File: config.mk
export PLATFORM = ihp-sg13g2
export DESIGN_NAME = axi4_lite_slave_regfile
export DESIGN_NICKNAME = d
export VERILOG_FILES = /design/src/rtl/axi4_lite_slave_regfile.sv
export SDC_FILE = /design/constraint.sdc
export NUM_CORES = 1
export LEC_CHECK = 0
export ABC_AREA = 1
export BUFFER_PORTS_ARGS = -buffer_cell sg13g2_buf_2
export CORE_MARGIN = 22
export CORE_UTILIZATION = 50
export DETAILED_ROUTE_END_ITERATION = 10
export PLACE_DENSITY = 0.68
export SETUP_SLACK_MARGIN = 0.4
export SLEW_MARGIN = 20
export SYNTH_ARGS = -nofsm -noshare
export SYNTH_HDL_FRONTEND = slang
export SYNTH_SLANG_ARGS = --single-unit
File: constraint.sdc
create_clock -name i_aclk -period 11.5 [get_ports i_aclk]
set_clock_uncertainty 0.15 [all_clocks]
set_input_delay 0.575 -clock i_aclk [delete_from_list [all_inputs] [get_ports i_aclk]]
set_output_delay 0.575 -clock i_aclk [all_outputs]
set_load 0.03 [all_outputs]
File: src/rtl/axi4_lite_slave_regfile.sv
// axi4_lite_slave_regfile: AXI4-Lite slave exposing NUM_REGS byte-strobed 32-bit registers
module axi4_lite_slave_regfile #(
   parameter int NUM_REGS = 16,
   parameter int ADDR_W   = 32
) (
   input  logic              i_aclk,
   input  logic              i_areset,
   input  logic [ADDR_W-1:0] i_awaddr,
   input  logic              i_awvalid,
   output logic              o_awready,
   input  logic [31:0]       i_wdata,
   input  logic [3:0]        i_wstrb,
   input  logic              i_wvalid,
   output logic              o_wready,
   output logic [1:0]        o_bresp,
   output logic              o_bvalid,
   input  logic              i_bready,
   input  logic [ADDR_W-1:0] i_araddr,
   input  logic              i_arvalid,
   output logic              o_arready,
   output logic [31:0]       o_rdata,
   output logic [1:0]        o_rresp,
   output logic              o_rvalid,
   input  logic              i_rready
);
   localparam int IDX_W = $clog2(NUM_REGS);
   typedef enum logic {W_IDLE, W_RESP} w_state_t;
   typedef enum logic {R_IDLE, R_DATA} r_state_t;
   w_state_t          r_wstate;
   r_state_t          r_rstate;
   logic [31:0]       r_regs [NUM_REGS];
   logic [ADDR_W-1:0] r_awaddr;
   logic [31:0]       r_wdata;
   logic [3:0]        r_wstrb;
   logic              r_have_aw;
   logic              r_have_w;
   logic              w_aw_hs;
   logic              w_w_hs;
   logic              w_ar_hs;
   logic              w_commit;
   logic [ADDR_W-1:0] w_waddr;
   logic [31:0]       w_wdata;
   logic [3:0]        w_wstrb;
   logic              w_wr_ok;
   logic              w_rd_ok;
   logic [IDX_W-1:0]  w_widx;
   logic [IDX_W-1:0]  w_ridx;
   // A channel captured on this very edge is used directly, so commit needs no extra cycle
   always_comb begin
      w_aw_hs  = i_awvalid && o_awready;
      w_w_hs   = i_wvalid && o_wready;
      w_ar_hs  = i_arvalid && o_arready;
      w_waddr  = w_aw_hs ? i_awaddr : r_awaddr;
      w_wdata  = w_w_hs ? i_wdata : r_wdata;
      w_wstrb  = w_w_hs ? i_wstrb : r_wstrb;
      w_commit = (r_wstate == W_IDLE) && (r_have_aw || w_aw_hs) && (r_have_w || w_w_hs);
      w_wr_ok  = (w_waddr >> (IDX_W + 2)) == '0;
      w_rd_ok  = (i_araddr >> (IDX_W + 2)) == '0;
      w_widx   = w_waddr[IDX_W+1:2];
      w_ridx   = i_araddr[IDX_W+1:2];
   end
   always_ff @(posedge i_aclk or posedge i_areset) begin
      if (i_areset) begin
         r_wstate  <= W_IDLE;
         o_awready <= 1'b0;
         o_wready  <= 1'b0;
         o_bvalid  <= 1'b0;
         o_bresp   <= 2'b00;
         r_have_aw <= 1'b0;
         r_have_w  <= 1'b0;
         r_awaddr  <= '0;
         r_wdata   <= '0;
         r_wstrb   <= '0;
         for (int i = 0; i < NUM_REGS; i++) r_regs[i] <= '0;
      end else if (r_wstate == W_IDLE) begin
         if (w_aw_hs) begin
            r_awaddr  <= i_awaddr;
            r_have_aw <= 1'b1;
         end
         if (w_w_hs) begin
            r_wdata  <= i_wdata;
            r_wstrb  <= i_wstrb;
            r_have_w <= 1'b1;
         end
         if (w_commit) begin
            if (w_wr_ok)
               for (int b = 0; b < 4; b++)
                  if (w_wstrb[b]) r_regs[w_widx][8*b +: 8] <= w_wdata[8*b +: 8];
            o_bresp   <= w_wr_ok ? 2'b00 : 2'b10;
            o_bvalid  <= 1'b1;
            o_awready <= 1'b0;
            o_wready  <= 1'b0;
            r_wstate  <= W_RESP;
         end else begin
            o_awready <= !(r_have_aw || w_aw_hs);
            o_wready  <= !(r_have_w || w_w_hs);
         end
      end else if (i_bready) begin
         o_bvalid  <= 1'b0;
         r_have_aw <= 1'b0;
         r_have_w  <= 1'b0;
         o_awready <= 1'b1;
         o_wready  <= 1'b1;
         r_wstate  <= W_IDLE;
      end
   end
   // Reads sample r_regs before any same-edge write lands, giving the pre-write value
   always_ff @(posedge i_aclk or posedge i_areset) begin
      if (i_areset) begin
         r_rstate  <= R_IDLE;
         o_arready <= 1'b0;
         o_rvalid  <= 1'b0;
         o_rdata   <= '0;
         o_rresp   <= 2'b00;
      end else if (r_rstate == R_IDLE) begin
         o_arready <= !w_ar_hs;
         if (w_ar_hs) begin
            o_rdata  <= w_rd_ok ? r_regs[w_ridx] : 32'h0;
            o_rresp  <= w_rd_ok ? 2'b00 : 2'b10;
            o_rvalid <= 1'b1;
            r_rstate <= R_DATA;
         end
      end else if (i_rready) begin
         o_rvalid  <= 1'b0;
         o_arready <= 1'b1;
         r_rstate  <= R_IDLE;
      end
   end
endmodule

# After elaboration in Yosys (flattened, before gate mapping)

Cells that the tools add are included.

$lt $le $gt $ge: 3
Equal/unequal tests: 2
Muxes and demuxes: 57
Bitwise logic cells: 4
Reduce and logical (&&, ||, !) cells: 25

Operators with widths:

| kind                                                                  | number |
|---|---|
| 512-bit two-way mux                                                   | 13 |
| 512-bit bitwise mux                                                   | 4 |
| 32-bit demux with 4-bit select                                        | 4 |
| 32-bit two-way mux                                                    | 6 |
| 32-bit binary-select mux with 4-bit select                            | 1 |
| 32-bit zero test                                                      | 2 |
| 24-bit two-way mux                                                    | 1 |
| 1-bit two-way mux                                                     | 23 |
| 16-bit two-way mux                                                    | 1 |
| 2-bit AND reduction                                                   | 7 |
| 5-bit >= comparator (second input constant)                           | 2 |
| 4-bit NOT with 5-bit output                                           | 2 |
| 8-bit two-way mux                                                     | 1 |
| 2-bit nonzero test                                                    | 4 |
| 1-bit logical AND                                                     | 6 |
| 5-bit by 1-bit < comparator with 1-bit output (second input constant) | 1 |
| 2-bit two-way mux                                                     | 2 |
| 4-bit two-way mux                                                     | 1 |
| 2-bit inequality test (second input constant)                         | 2 |
| 1-bit zero test                                                       | 3 |
| 3-bit AND reduction                                                   | 1 |
| 1-bit logical OR                                                      | 2 |
| 1-bit NOT                                                             | 2 |

Register bits: 625
Output and inout port bits: 41
Logic and storage cells: 123

# Logic depth before layout (Yosys ltp)

Gate-level depths: netlist of run 1.

Depth after elaboration: 24
Mapped depth: 16
Mapped depth without buffers: 11

# Worst setup path before layout of run 1

OpenSTA, ideal clock, no wires.

Kind: input to register
Start: in i_awvalid
End: reg r_regs[204] (netlist name)
Data arrival time: 1726 ps
Required time: 11230 ps
Path slack: 9504 ps
Cell stages on the path: 15
Buffers on the path: 7
Cell sequence: buf_8 > nand2_2 > buf_8 > buf_8 > o21ai_1 > nand2_1 > nor2_2 > nand3_1 > nor2_2 > buf_8 > buf_16 > buf_16 > buf_8 > nand4_1 > nand2_1

Cells in the longest elaborated chain, start to end: 21

Ends and longest elaborated chain:

| item                                                         | line | source |
|---|---|---|
| start, declared                                              | 9    | `input logic i_awvalid,` |
| 1-bit logical AND (*)                                        | 50   | `w_aw_hs = i_awvalid && o_awready;` |
| branches (longest 20 deep; another with 5-bit >= comparator) | -    |  |
| end signal, assigned by index                                | 88   | `if (w_wstrb[b]) r_regs[w_widx][8*b +: 8] <= w_wdata[8*b +: 8];` |
| end, declared                                                | 31   | `logic [31:0] r_regs [NUM_REGS];` |

Mark *: on every way between the ends. The select of a mux whose other input is x is not followed.
A chain may end at the register's enable or synchronous reset.

# Worst setup path after layout of run 1

Start: in i_awvalid
End: reg r_regs[450] (netlist name)

Cells in the longest elaborated chain, start to end: 24

Ends and longest elaborated chain:

| item                                                                                                       | line | source |
|---|---|---|
| 1-bit logical AND (*)                                                                                      | 50   |  |
| 32-bit two-way mux                                                                                         | -    |  |
| 4-bit NOT with 5-bit output (implied by the code)                                                          | 88   |  |
| 5-bit >= comparator (implied by the code) or 5-bit by 1-bit < comparator with 1-bit output (tied branches) | 88   |  |
| 1-bit logical AND (implied by the code)                                                                    | 88   |  |
| 8-bit two-way mux (implied by the code)                                                                    | 88   |  |
| 32-bit demux with 4-bit select                                                                             | 88   |  |
| 512-bit bitwise mux                                                                                        | 88   |  |
| (+8 left out)                                                                                              | -    |  |
| 512-bit two-way mux                                                                                        | 75   | `end else if (r_wstate == W_IDLE) begin` |
| 512-bit bitwise mux                                                                                        | 88   |  |
| 512-bit two-way mux                                                                                        | 88   |  |
| 512-bit two-way mux                                                                                        | 86   | `if (w_wr_ok)` |
| 512-bit two-way mux                                                                                        | 85   | `if (w_commit) begin` |
| 512-bit two-way mux                                                                                        | 75   |  |
| 512-bit bitwise mux                                                                                        | 88   |  |
| 512-bit two-way mux                                                                                        | 88   |  |

Every way passes the cells marked *; elsewhere a longest branch is shown, timed or not. The select of a mux whose other input is x is not followed.

==> results summary, run 1 <==
The total overflow left after global routing is 0. The largest stage delay on the critical path came out at 0.35 ns. For this design the top-level I/O count stands at roughly 150.

The worst-case register-to-register setup slack is roughly 7.8 ns. The total power of the final layout is around 6.2 mW. The share of total power dissipated in sequential elements is approximately half. Counting every instance in the synthesized netlist gives 4174. The final estimated routing congestion in global placement came out at roughly 0.5. The fraction of power consumed by combinational cells is 18.7%. Along the worst path, the maximum fanout reaches 8. The number of inserted diodes came out at 0. The number of hold violations in the final report came out at 0. The final setup violation count is 0. The first TritonRoute pass finished after 5 iterations. The number of DRC violations after detailed-routing iteration 0 is 1944. The post-cts resize count is 0. Power spread over the standard cell area amounts to roughly 93 nW/um2. The H-tree depth is 4.

The core region area is between 100000 and 150000 um2. The number of antenna violations at the first check in global routing came out at 0. The worst setup path is captured at a register.

Synthesis instantiated 23 different standard cells from the library. The endpoint of the worst-slack reg-to-reg timing path is r_regs[450]$_DFFE_PP0P_. Setup repair after global routing left no endpoint under its margin. The final sum of negative setup slack came out at 0 ns. The flow ran to the end, but the final reports show violations. Clock latency on the worst-skew pair, taken at its later pin, is roughly 0.34 ns. The final routed DRC violation total came out at 0. The final reports fail on max-fanout violations. Prior to clock tree synthesis, the placed netlist has a worst setup slack of around 7.4 ns. The total routing resource utilization after global routing is around 11%.

The floorplan has a little over 90 rows. The slew of the pin with the lowest slew margin is 0.693 ns. The post-route minimum period is around 3.8 ns. The clock sink count is just over 600. Among all stages on the critical path, the largest delay is contributed by sg13g2_nand3_1. The sequential-to-total area share from yosys stat came out at 49.8%. The detailed-route wire length is about 140000 um.

The die covers 155000 um2. The leakage component of the power is ~3800 nW. Once layout is complete, the utilization of the core stands at between 50% and 60%. The launching element type of the critical path is a primary input.

The average wire length per cell after detail routing came out at roughly 30 um. The pin count of the biggest net entering global routing came out at 17. The post-CTS setup repair buffer count came out at 0. The clock passes through at most 3 buffers. The average vias per placed instance is between 6 and 7. The die is about 400 um wide.

The share of final-layout standard cells stronger than drive strength 1 is 5.48%. The synthesized area per cell is 14.6 um2. In this run, synthesis produced a sequential element count of 621. The post-route Metal2 wirelength is around 67000 um. The CTS buffer count is 95.

The net switching share of the total power is between 20% and 30%. At the end of the flow, the number of nets in the layout was around 4700. CTS placed an instance of sg13g2_buf_16 at the clock tree root. The length of routed Metal4 wiring came out at approximately 7300 um. The critical path data arrival time came out at approximately 3.8 ns. Clock-pin slew was measured on the worst setup and hold paths at 0.03 ns. The internal power contribution came out at 4.59 mW.

The half-perimeter wire length of the detailed placement result is approximately 100000 um. The effective utilization at floorplan is about half. Grouping stages by cell kind, the critical path spends the most delay in buffers and inverters. The signal on the critical path passes through buf_2, nand2_2, buf_1, buf_1, nand2_1, nand2_1, nor2_2, nand2_1, nor2_1, nand2_1, nor2_2, buf_1, buf_1, buf_1, buf_1, buf_1, buf_1, buf_1, nand3_1, nand2_1, nand2_1. The final setup slack of the worst path came out at between 7 and 8 ns. The post-detailed-route count of antenna-violating nets came out at 0. The first-pass GRT wire length came out at slightly above 200000 um. The flow inserted 0 tap cells. During placement, the flow inserted port buffers numbering about 140.

The total of hold buffers inserted after clock tree synthesis is 0. The routed layout has slightly above 30000 vias. The path depth of the worst reg2reg path is 20. The number of pins with negative max-slew slack in the final report is 0.

In this run the tightest slew margin relative to its limit is around 72%. The length of routed Metal3 wiring is roughly 61000 um. The critical path crosses 21 cells after its start point. The number of global-route vias before repair came out at between 20000 and 30000. The startpoint identified for the worst register-to-register timing path is o_awready$_DFFE_PP0P_.

The worst hold path belongs to the class reg -> reg. TritonCTS built the clock tree. The cell area that synthesis handed to floorplanning was between 60000 and 70000 um2. The Yosys warning count came out at 1. The instance count after placement with tap cells included is 4464. The most critical setup path has its startpoint at i_awvalid. The worst path uses about a third of the clock period. The most used cell along the critical path is sg13g2_buf_1. The clock network accounts for between 30% and 40% of the total power. The max-fanout violation count is 1. The buffering stage count on the worst path with inverters included came out at 10. The upper clock frequency limit came out at 266 MHz. The worst-case IR drop observed on VDD is between 3 and 4 mV. The die is 394 um tall. The net switching power figure came out at between 1.5 and 2 mW.

The critical path ends at r_regs[450]$_DFFE_PP0P_. The layout overhead on the synthesized area came out at 8.40%. The tool flagged a number of max-cap violations equal to 0.

STA puts the critical path data required time at about 12 ns. The worst setup path is of the in -> reg kind. The finished layout holds 4562 standard cells, fillers aside.
## stage by stage
step	hold slack [ns]	cell area (um2)
global placement	0.125	61800
global route	0.140	66200
finish	0.133	66200
detailed placement	0.128	61800
floorplan	0.115	61100
CTS	0.136	66200
## tightest hold or removal path, stage by stage (launching register included)
cell and delay [ns]:
sg13g2_dfrbpq_1 0.17, sg13g2_nand2_1 0.04, sg13g2_nand2_1 0.04
## cells in the mapped netlist
library cell	number	share of area, %
sg13g2_buf_4	69	1.6
sg13g2_a21o_1	1	0.021
sg13g2_tielo	1	0.012
sg13g2_buf_16	3	0.22
sg13g2_nor4_1	4	0.071
sg13g2_nand3_1	307	4.6
sg13g2_nand2_1	1118	13
sg13g2_buf_8	50	1.9
sg13g2_or2_1	1	0.015
sg13g2_mux2_1	14	0.42
sg13g2_nand3b_1	4	0.083
sg13g2_o21ai_1	334	5.0
sg13g2_buf_1	227	2.7
sg13g2_inv_1	351	3.1
sg13g2_a22oi_1	1	0.018
sg13g2_dfrbpq_1	621	50
sg13g2_nor2_1	88	1.0
sg13g2_nor2_2	3	0.053
sg13g2_a21oi_1	313	4.6
sg13g2_nand2b_1	19	0.28
sg13g2_nand2_2	7	0.12
sg13g2_buf_2	124	1.8
sg13g2_nand4_1	514	9.2
## how the worst min path moves through the flow
stage               cells after the start               startpoint                 endpoint  slack, ns
global route                            2  r_regs[231]$_DFFE_PP0P_  r_regs[231]$_DFFE_PP0P_       0.14
floorplan                               2  r_regs[160]$_DFFE_PP0P_  r_regs[160]$_DFFE_PP0P_       0.12
finish                                  2  r_regs[251]$_DFFE_PP0P_  r_regs[251]$_DFFE_PP0P_       0.13
detailed placement                      2  r_regs[466]$_DFFE_PP0P_  r_regs[466]$_DFFE_PP0P_       0.13
global placement                        2  r_regs[385]$_DFFE_PP0P_  r_regs[385]$_DFFE_PP0P_       0.13
CTS                                     2  r_regs[231]$_DFFE_PP0P_  r_regs[231]$_DFFE_PP0P_       0.14
## flip-flops by register name, indices dropped and copies added (netlist names)
signal     cells
r_have_aw      1
r_wdata       32
r_have_w       1
r_wstate       1
o_rdata       32
o_rvalid       1
o_arready      1
r_wstrb        4
o_bresp        1
o_bvalid       1
o_wready       1
r_awaddr      30
o_rresp        1
r_rstate       1
r_regs       512
o_awready      1
## cell usage in the layout, fill, tap and decap left out
| master | n |
|---|---|
| sg13g2_tielo | 2 |
| sg13g2_nand4_1 | 514 |
| sg13g2_nand3_1 | 307 |
| sg13g2_nand2b_1 | 19 |
| sg13g2_buf_1 | 621 |
| sg13g2_nor2_1 | 88 |
| sg13g2_inv_2 | 1 |
| sg13g2_a21o_1 | 1 |
| sg13g2_or2_1 | 1 |
| sg13g2_nand2_1 | 1118 |
| sg13g2_nand2_2 | 7 |
| sg13g2_a22oi_1 | 1 |
| sg13g2_o21ai_1 | 334 |
| sg13g2_inv_1 | 350 |
| sg13g2_a21oi_1 | 313 |
| sg13g2_nand3b_1 | 4 |
| sg13g2_nor2_2 | 3 |
| sg13g2_dfrbpq_1 | 621 |
| sg13g2_buf_8 | 1 |
| sg13g2_buf_2 | 141 |
| sg13g2_mux2_1 | 14 |
| sg13g2_buf_16 | 97 |
| sg13g2_nor4_1 | 4 |
## final cells by class
cell class,instances,area (um2)
inverter,351,1910
clock buffer,98,4420
multi-input combinational,2728,23700
sequential,621,30400
timing repair buffer,762,5790
fill,6846,55300
tie,2,14.5
## power by group through the flow
stage	registers, mW	clock network, mW	logic (mW)
floorplan	3.19	0	0.742
global placement	3.15	0	1.12
detailed placement	3.15	0	1.14
CTS	3.13	1.89	1.14
global route	3.13	1.97	1.27
finish	3.13	1.89	1.15
## routing by layer
layer   up-vias  GRT usage [%]  share of wire [%]
Metal1    15241              -                  -
Metal2    14055           27.2                 49
Metal3     1026           18.3                 45
Metal4       16          0.427                5.4
Metal5        -              0              0.082
## logic make-up after synthesis
kind of cell,share of synthesized area [%]
buffers and inverters,11.5
DFF,49.8
and+or+nand+nor,28.7
other,0.0119
AOI/OAI and AO/OA,9.65
muxes,0.416
(Power assumes the default switching activity.)
==> run 2, diff against run 1 <==
--- a/config.mk
+++ b/config.mk
@@ -5,12 +5,12 @@
 export SDC_FILE = /design/constraint.sdc
 export NUM_CORES = 1
 export LEC_CHECK = 0
-export ABC_AREA = 1
+export ABC_AREA = 0
 export BUFFER_PORTS_ARGS = -buffer_cell sg13g2_buf_2
 export CORE_MARGIN = 22
 export CORE_UTILIZATION = 50
 export DETAILED_ROUTE_END_ITERATION = 10
-export PLACE_DENSITY = 0.68
+export PLACE_DENSITY = 0.66
 export SETUP_SLACK_MARGIN = 0.4
 export SLEW_MARGIN = 20
 export SYNTH_ARGS = -nofsm -noshare
==> constraint.sdc (replaced) <==
create_clock -name i_aclk -period 3.5 [get_ports i_aclk]
set_clock_uncertainty 0.15 [all_clocks]
set_input_delay 0.175 -clock i_aclk [delete_from_list [all_inputs] [get_ports i_aclk]]
set_output_delay 0.175 -clock i_aclk [all_outputs]
set_load 0.03 [all_outputs]
==> results summary, run 2 <==
The number of buffers added on ports is 141 (unchanged). The data required time of the critical path is 3.56 ns (-8.01 ns). The share of the synthesized area in compound gates (AO/OA/AOI/OAI) came out at 1.98% (-7.7 points). The routed via count is 17290 (-43%). The clock-pin slew on the worst setup and hold paths was 0.02 ns (about the same). The largest registers in the layout are r_regs (512), o_rdata (32), r_wdata (32). The final routed DRC violation total was 0 (unchanged). The worst-skew pair later-pin latency came to 0.34 ns (about the same).

The detailed-route wire length was 100000 um (-26%). The most common cell after layout, fill and taps aside is sg13g2_dfrbpq_1. The number of antenna violations at the first check in global routing came to 0 (unchanged).

The post-route minimum period came out at 2.68 ns. The H-tree depth is 4 (unchanged). The number of different library cells in the post-synthesis netlist came out at 30 (+30%).

The number of inserted diodes came to 0 (unchanged). The post-route worst hold slack is 0.0307 ns (-0.102 ns). The final sum of negative setup slack is 0 ns (unchanged).

The flip-flop and latch count after synthesis is 621 (unchanged). The CTS tree is done. The worst vdd rail ir drop was 3.02 mV (-22%). The number of standard cells in the layout, taps in and fillers out is 2354 (-48%). The Yosys warning count came to 1 (unchanged). The cell at the root of the clock tree is sg13g2_buf_16. The clock sink count came out at 621 (unchanged). The parity-gate share of the synthesized area counting xor and xnor cells came out at 0% (unchanged). The standard-cell row count came out at 86 (-6.5%). The critical path data arrival time came out at 2.74 ns (-1.09 ns). The number of stages on the worst hold path came to 3 (+1). The number of maximum-capacitance violations is 0 (unchanged).

The leakage component of the power is 3390 nW (-10%). The first-pass GRT wire length is 150000 um (-27%). Counting flops per register, the top entry is r_regs. In the layout the commonest cells are 621 x sg13g2_dfrbpq_1, 618 x sg13g2_mux2_1, 306 x sg13g2_buf_1. The worst setup path is of the in -> reg kind. The post-placement setup slack is 0.906 ns (-6.51 ns).

The sequential-to-total area share from yosys stat is 57.3% (+7.5 points). The flip-flop count of the largest register, all copies and words added came out at 512 (unchanged). The maximum net fanout on the critical path came out at 8 (unchanged). The headroom to the max-slew limit came out at 68.1% (-4.2 points).

The period utilization came out at 76.5%. The half-perimeter wire length of the detailed placement result is 72000 um (-30%). The mux contribution to synthesized area is 30.3% (+30 points). The area enclosed by the die boundary is 137000 um2 (-12%). The effective utilization at floorplan came out at 50.2% (-0.11 points). The number of detailed-route iterations in the first pass is 5 (unchanged). The average wire length per cell after detail routing came out at 42.6 um (+44%).

The core region area is 106000 um2 (-13%). The average vias per placed instance came to 7.34 (+10%). The launching element type of the critical path is a primary input. The most instantiated library cell after synthesis is sg13g2_dfrbpq_1. The post-detailed-route count of antenna-violating nets was 0 (unchanged). The final setup slack of the worst path came to 0.823 ns (-6.92 ns). The post-CTS setup repair buffer count is 0 (unchanged). The total power of the final layout came to 18.6 mW (+200%). The slew of the pin with the lowest slew margin is 0.799 ns (+0.106 ns). Setup repair after global routing left no endpoint under its margin. The number of pins with negative max-slew slack in the final report came out at 0 (unchanged).

The max-fanout violation count is 1 (unchanged). The share of the synthesized area in the top cell type was 57.3% (+7.5 points). The worst-case register-to-register setup slack came out at 0.90 ns (-6.92 ns). Sorting the synthesized cells by how often they occur yields 621 x sg13g2_dfrbpq_1, 618 x sg13g2_mux2_1, 128 x sg13g2_mux4_1. The CTS buffer count is 95 (unchanged).

The combinational family with the most area after synthesis is multiplexers. The biggest area contributor in the post-synthesis netlist is sg13g2_dfrbpq_1. The power density over the cells is 315 nW/um2 (+240%). The synthesized area per cell came out at 26.6 um2 (+82%). The instance count after placement with tap cells included came out at 2203 (-51%). The worst setup path is captured at a register. The number of DRC violations after detailed-routing iteration 0 came out at 869 (-55%). The checks that failed: max-fanout violations.

The residual overflow from global routing came out at 0 (unchanged). The floorplan die height came out at 370 um (-6.0%). The number of fillers in the final layout is 5078 (-26%).

The top-level port count was 148 (unchanged). The number of global-route vias before repair is 19113 (-36%). The final estimated routing congestion in global placement came out at 0.517 (+3.2%).

The total standard cell area after synthesis is 53100 um2 (-13%). The simple logic cell fraction of the synthesized area came out at 4.79% (-24 points). The pin count of the biggest net entering global routing is 17 (unchanged). The total routing resource utilization after global routing is 9.52% (-1.7 points). The flow ran to the end, but the final reports show violations. The maximum buffer depth of the clock tree came out at 3 (unchanged). The number of standard cells after synthesis is 1997 (-52%). The share of final-layout standard cells stronger than drive strength 1 is 11.0% (+5.5 points). In the post-synthesis netlist, the biggest area contributors are sg13g2_dfrbpq_1 57%, sg13g2_mux2_1 21%, sg13g2_mux4_1 9.2%.

The number of nets at the end of the flow is 2460 (-47%). The tapcell count came to 0 (unchanged). From synthesis to final layout, the design area changed by 11.3%. The path depth of the worst reg2reg path came out at 5 (-75%).

For this run, the leading register cell type out of synthesis is sg13g2_dfrbpq_1. The final setup violation count came to 0 (unchanged). For this run, the top clock speed supported by timing is between 300 and 400 MHz. The type of the worst min-delay path is in -> reg.

The number of hold violations in the final report is 0 (unchanged). The die width was 370 um (-6.0%).
-- run 2: final cells by class --
type / count / area (um2) / share of cell area, %
Clock buffer: 98 / 4420 / 7.49
Tie cell: 2 / 14.5 / 0.0246
Timing Repair Buffer: 512 / 4470 / 7.58
Inverter: 5 / 39.9 / 0.0676
Sequential cell: 621 / 30400 / 51.5
Multi-Input combinational cell: 1116 / 19700 / 33.3
-- run 2: critical path, cell delays in order --
cell	delay (ns)
sg13g2_dlygate4sd3_1	0.37
sg13g2_buf_2	0.09
sg13g2_nor4_2	0.16
sg13g2_nand3_1	0.24
sg13g2_a221oi_1	0.56
sg13g2_nand3_1	0.85
sg13g2_mux2_1	0.28
-- run 2: metrics by stage --
step | util (%) | area (um2)
finish | 55.8 | 59100
global route | 55.8 | 59100
CTS | 55.8 | 59100
detailed placement | 50.8 | 53800
global placement | 50.8 | 53800
floorplan | - | 53100
-- run 2: kinds of logic after synthesis --
group | after synthesis
AOI/OAI and AO/OA | 90
buffers and inverters | 259
DFF | 621
muxes | 746
other | 1
and+or+nand+nor | 280
-- run 2: worst paths after layout --
check	start	endpoint
setup / recovery	i_awaddr[10]	r_regs[0]$_DFFE_PP0P_
hold / removal	i_wdata[31]	r_wdata[31]$_DFFE_PP0N_
setup reg to reg	o_awready$_DFFE_PP0P_	r_regs[0]$_DFFE_PP0P_
hold reg to reg	o_rvalid$_DFFE_PP0P_	o_rvalid$_DFFE_PP0P_
max in group asynchronous	i_areset	r_regs[275]$_DFFE_PP0P_
min in group asynchronous	i_areset	r_regs[186]$_DFFE_PP0P_
-- run 2: power by group --
part | internal [mW] | switching (mW) | total [mW]
combinational | 0.895 | 1.22 | 2.11
clock | 4.04 | 2.08 | 6.13
sequential | 10.2 | 0.163 | 10.4
total | 15.1 | 3.46 | 18.6
-- run 2: timing repair --
action,CTS,global route
resized for setup,0,0
hold buffers,53,0
endpoints found under the setup margin,0,0
endpoints found under the hold margin,61,0
-- run 2: metal layers --
layer   GRT usage [%]  vias to the layer above  share of wire (%)  routed length (um)
Metal4         0.0588                        0                1.4                1390
Metal3           15.8                      242                 46               46400
Metal5              0                        -                  0                   0
Metal1              -                     8602                  -                   -
Metal2           22.9                     8446                 52               52600
==> run 3, diff against run 2 <==
--- a/config.mk
+++ b/config.mk
@@ -5,12 +5,12 @@
 export SDC_FILE = /design/constraint.sdc
 export NUM_CORES = 1
 export LEC_CHECK = 0
-export ABC_AREA = 0
+export ABC_AREA = 1
 export BUFFER_PORTS_ARGS = -buffer_cell sg13g2_buf_2
 export CORE_MARGIN = 22
 export CORE_UTILIZATION = 50
 export DETAILED_ROUTE_END_ITERATION = 10
-export PLACE_DENSITY = 0.66
+export PLACE_DENSITY = 0.68
 export SETUP_SLACK_MARGIN = 0.4
 export SLEW_MARGIN = 20
 export SYNTH_ARGS = -nofsm -noshare
==> constraint.sdc (replaced) <==
create_clock -name i_aclk -period 2.45 [get_ports i_aclk]
set_clock_uncertainty 0.15 [all_clocks]
set_input_delay 0.1225 -clock i_aclk [delete_from_list [all_inputs] [get_ports i_aclk]]
set_output_delay 0.1225 -clock i_aclk [all_outputs]
set_load 0.03 [all_outputs]
==> results summary, run 3 (synthesized netlist as in run 1, its figures left out) <==
The total routing resource utilization after global routing came out at 11.7% (+2.2 points). The number of inserted diodes is 0 (unchanged). The length of routed Metal3 wiring is 65100 um (+40%). The final design instance area without fill was 71800 um2 (+22%). The CTS tree is done. The final setup violation count is 0 (unchanged). The standard-cell row count is 92 (+7.0%). The number of standard cells in the layout, taps in and fillers out is 4856 (+110%). The final estimated routing congestion in global placement is 0.510 (-1.2%). The number of detailed-route iterations in the first pass is 5 (unchanged). The final routed DRC violation total came out at 0 (unchanged). The pin count of the biggest net entering global routing is 17 (unchanged).

The length of routed Metal4 wiring came to 8940 um (+540%). The CTS buffer count came out at 95 (unchanged). The slew of the pin with the lowest slew margin came out at 0.611 ns (-0.188 ns). The worst vdd rail ir drop came to 26.0 mV (+760%). The flip-flop count of the largest register, all copies and words added is 512 (unchanged). The max-fanout violation count is 1 (unchanged).

r_regs holds more flip-flops than any other register. The half-perimeter wire length of the detailed placement result is 108000 um (+50%). The average wire length per cell after detail routing is 29.6 um (-31%).

The first-pass GRT wire length was 216000 um (+44%). The run finished, with violations left. The headroom to the max-slew limit came to 75.6% (+7.5 points).

The layout overhead on the synthesized area is 17.5%. The post-route Metal2 wirelength came out at 69400 um (+32%). In the final layout, the registers with the most flip-flops are r_regs (512), o_rdata (32), r_wdata (32).

The core region area was 122000 um2 (+15%). The maximum buffer depth of the clock tree came out at 3 (unchanged). The final sum of negative setup slack was 0 ns (unchanged). The floorplan die height came out at 394 um (+6.4%). The average vias per placed instance came out at 6.53 (-11%). The utilization of the core after routing came to 59.1% (+3.2 points).

The number of pins with negative max-slew slack in the final report is 0 (unchanged). The clock sink count is 621 (unchanged). The detailed-route wire length is 144000 um (+43%). The share of final-layout standard cells stronger than drive strength 1 came out at 14.0% (+3.0 points). The residual overflow from global routing came to 0 (unchanged). The routed via count is 31729 (+84%). STA classifies the critical path startpoint as a register. The power density over the cells was 417 nW/um2 (+32%). The maximum net fanout on the critical path came out at 8 (unchanged). The upper clock frequency limit came out at ~500 MHz. The clock-pin slew on the worst setup and hold paths is 0.02 ns (about the same). The final reports fail on max-fanout violations. The post-place instance area is 63800 um2 (+19%). The data required time of the critical path is 2.52 ns (-1.04 ns). The library cells used most frequently in the layout, excluding fill and tap cells, are 1025 x sg13g2_nand2_1, 620 x sg13g2_dfrbpq_1, 548 x sg13g2_buf_1. The worst-skew pair later-pin latency was 0.34 ns (about the same). The cell sitting at the root of the clock tree is a sg13g2_buf_16. The H-tree depth came out at 4 (unchanged). Subtracting the final worst setup slack from the clock period gives around 2.0 ns. The period utilization is approximately four fifths. The number of maximum-capacitance violations is 0 (unchanged). The tapcell count came to 0 (unchanged). The number of DRC violations after detailed-routing iteration 0 is 2370 (+170%). The number of buffers added on ports is 141 (unchanged). Setup repair after global routing could not meet its margin everywhere. The effective utilization at floorplan is 50.3% (+0.11 points). The area enclosed by the die boundary was 155000 um2 (+13%). The critical path data arrival time came out at 2.08 ns (-0.66 ns). The type of the worst min-delay path is in -> reg. The type of the worst setup path is reg -> reg. The number of global-route vias before repair was 30884 (+62%).

The die width came out at 394 um (+6.4%). The instance count after placement with tap cells included came out at 4639 (+110%). The post-detailed-route count of antenna-violating nets came out at 0 (unchanged). The library cell used most frequently in the layout, excluding fill and tap cells, is sg13g2_nand2_1.

The number of antenna violations at the first check in global routing was 0 (unchanged). The number of hold violations in the final report came out at 0 (unchanged). The leakage component of the power was 3580 nW (+5.6%). The worst setup path is captured at a register. The number of nets at the end of the flow came out at 4962 (+100%).

The top-level port count came out at 148 (unchanged).
==> run 3: cell count changes in the layout (fill, tap and decap cells not counted), moves of 242 or more <==
cell / delta
sg13g2_nand2_1: +1009
sg13g2_mux2_1: -604
sg13g2_nand4_1: +512
sg13g2_inv_1: +344
sg13g2_a21oi_1: +304
sg13g2_o21ai_1: +300
sg13g2_buf_1: +242
==> run 3: repair_timing <==
item	in CTS	in global routing
gates resized for setup	85	352
endpoints found under the hold margin	82	1
pin swaps	17	31
hold buffers	57	1
setup endpoints to repair	512	512
setup buffers	39	22
==> run 3: final cells by class <==
class                   instances  area (um2)
inverters                     351        1930
tie cells                       2        14.5
clock buffers                  98        4420
multi-input cells            2728       24100
flip-flops and latches        621       30400
fillers                      6414       49800
repair buffers               1056       10900
==> run 3: per-layer routing <==
metal	global-route usage (%)	part of all wire, %
Metal2	27.7	48
Metal3	19.5	45
Metal4	0.612	6.2
Metal5	0	0.18
==> run 3: worst paths after layout <==
path                                          from                       to  slack (ns)  cells past startpoint
setup / recovery             o_awready$_DFFE_PP0P_  r_regs[158]$_DFFE_PP0P_        0.45                     15
hold / removal                         i_araddr[6]  o_rdata[16]$_DFFE_PP0P_        0.04                      7
setup reg to reg             o_awready$_DFFE_PP0P_  r_regs[158]$_DFFE_PP0P_        0.45                     15
hold reg to reg            r_regs[217]$_DFFE_PP0P_  r_regs[217]$_DFFE_PP0P_        0.13                      2
max in group asynchronous                 i_areset  r_wdata[27]$_DFFE_PP0N_        1.03                      6
min in group asynchronous                 i_areset  r_regs[227]$_DFFE_PP0P_        0.38                      4
==> run 3: power by group <==
group	internal (mW)	switching, mW
combinational	1.89	4.52
sequential	14.5	0.144
clock	5.78	3.04
total	22.2	7.70
==> run 3: metrics by stage <==
step | hold slack, ns | power (mW) | worst slack (ns)
after floorplan | 0.0451 | 18.3 | 0.616
after global placement | 0.111 | 20.5 | 0.132
after detailed placement | 0.117 | 20.7 | 0.0954
after CTS | 0.000608 | 29.6 | 0.398
after global routing | 0.0165 | 30.9 | 0.315
final | 0.0438 | 29.9 | 0.447
==> run 3: critical path, stage by stage, from the launching register on <==
cell and delay, ns:
sg13g2_dfrbpq_2 0.20, sg13g2_nand2_2 0.13, sg13g2_buf_2 0.12, sg13g2_buf_8 0.08
sg13g2_buf_1 0.07, sg13g2_nand2b_1 0.04, sg13g2_o21ai_1 0.07, sg13g2_buf_8 0.10
sg13g2_inv_1 0.07, sg13g2_nand2_2 0.13, sg13g2_buf_1 0.11, sg13g2_nor2_2 0.08
sg13g2_buf_8 0.12, sg13g2_buf_2 0.15, sg13g2_nand4_1 0.19, sg13g2_nand2_2 0.06
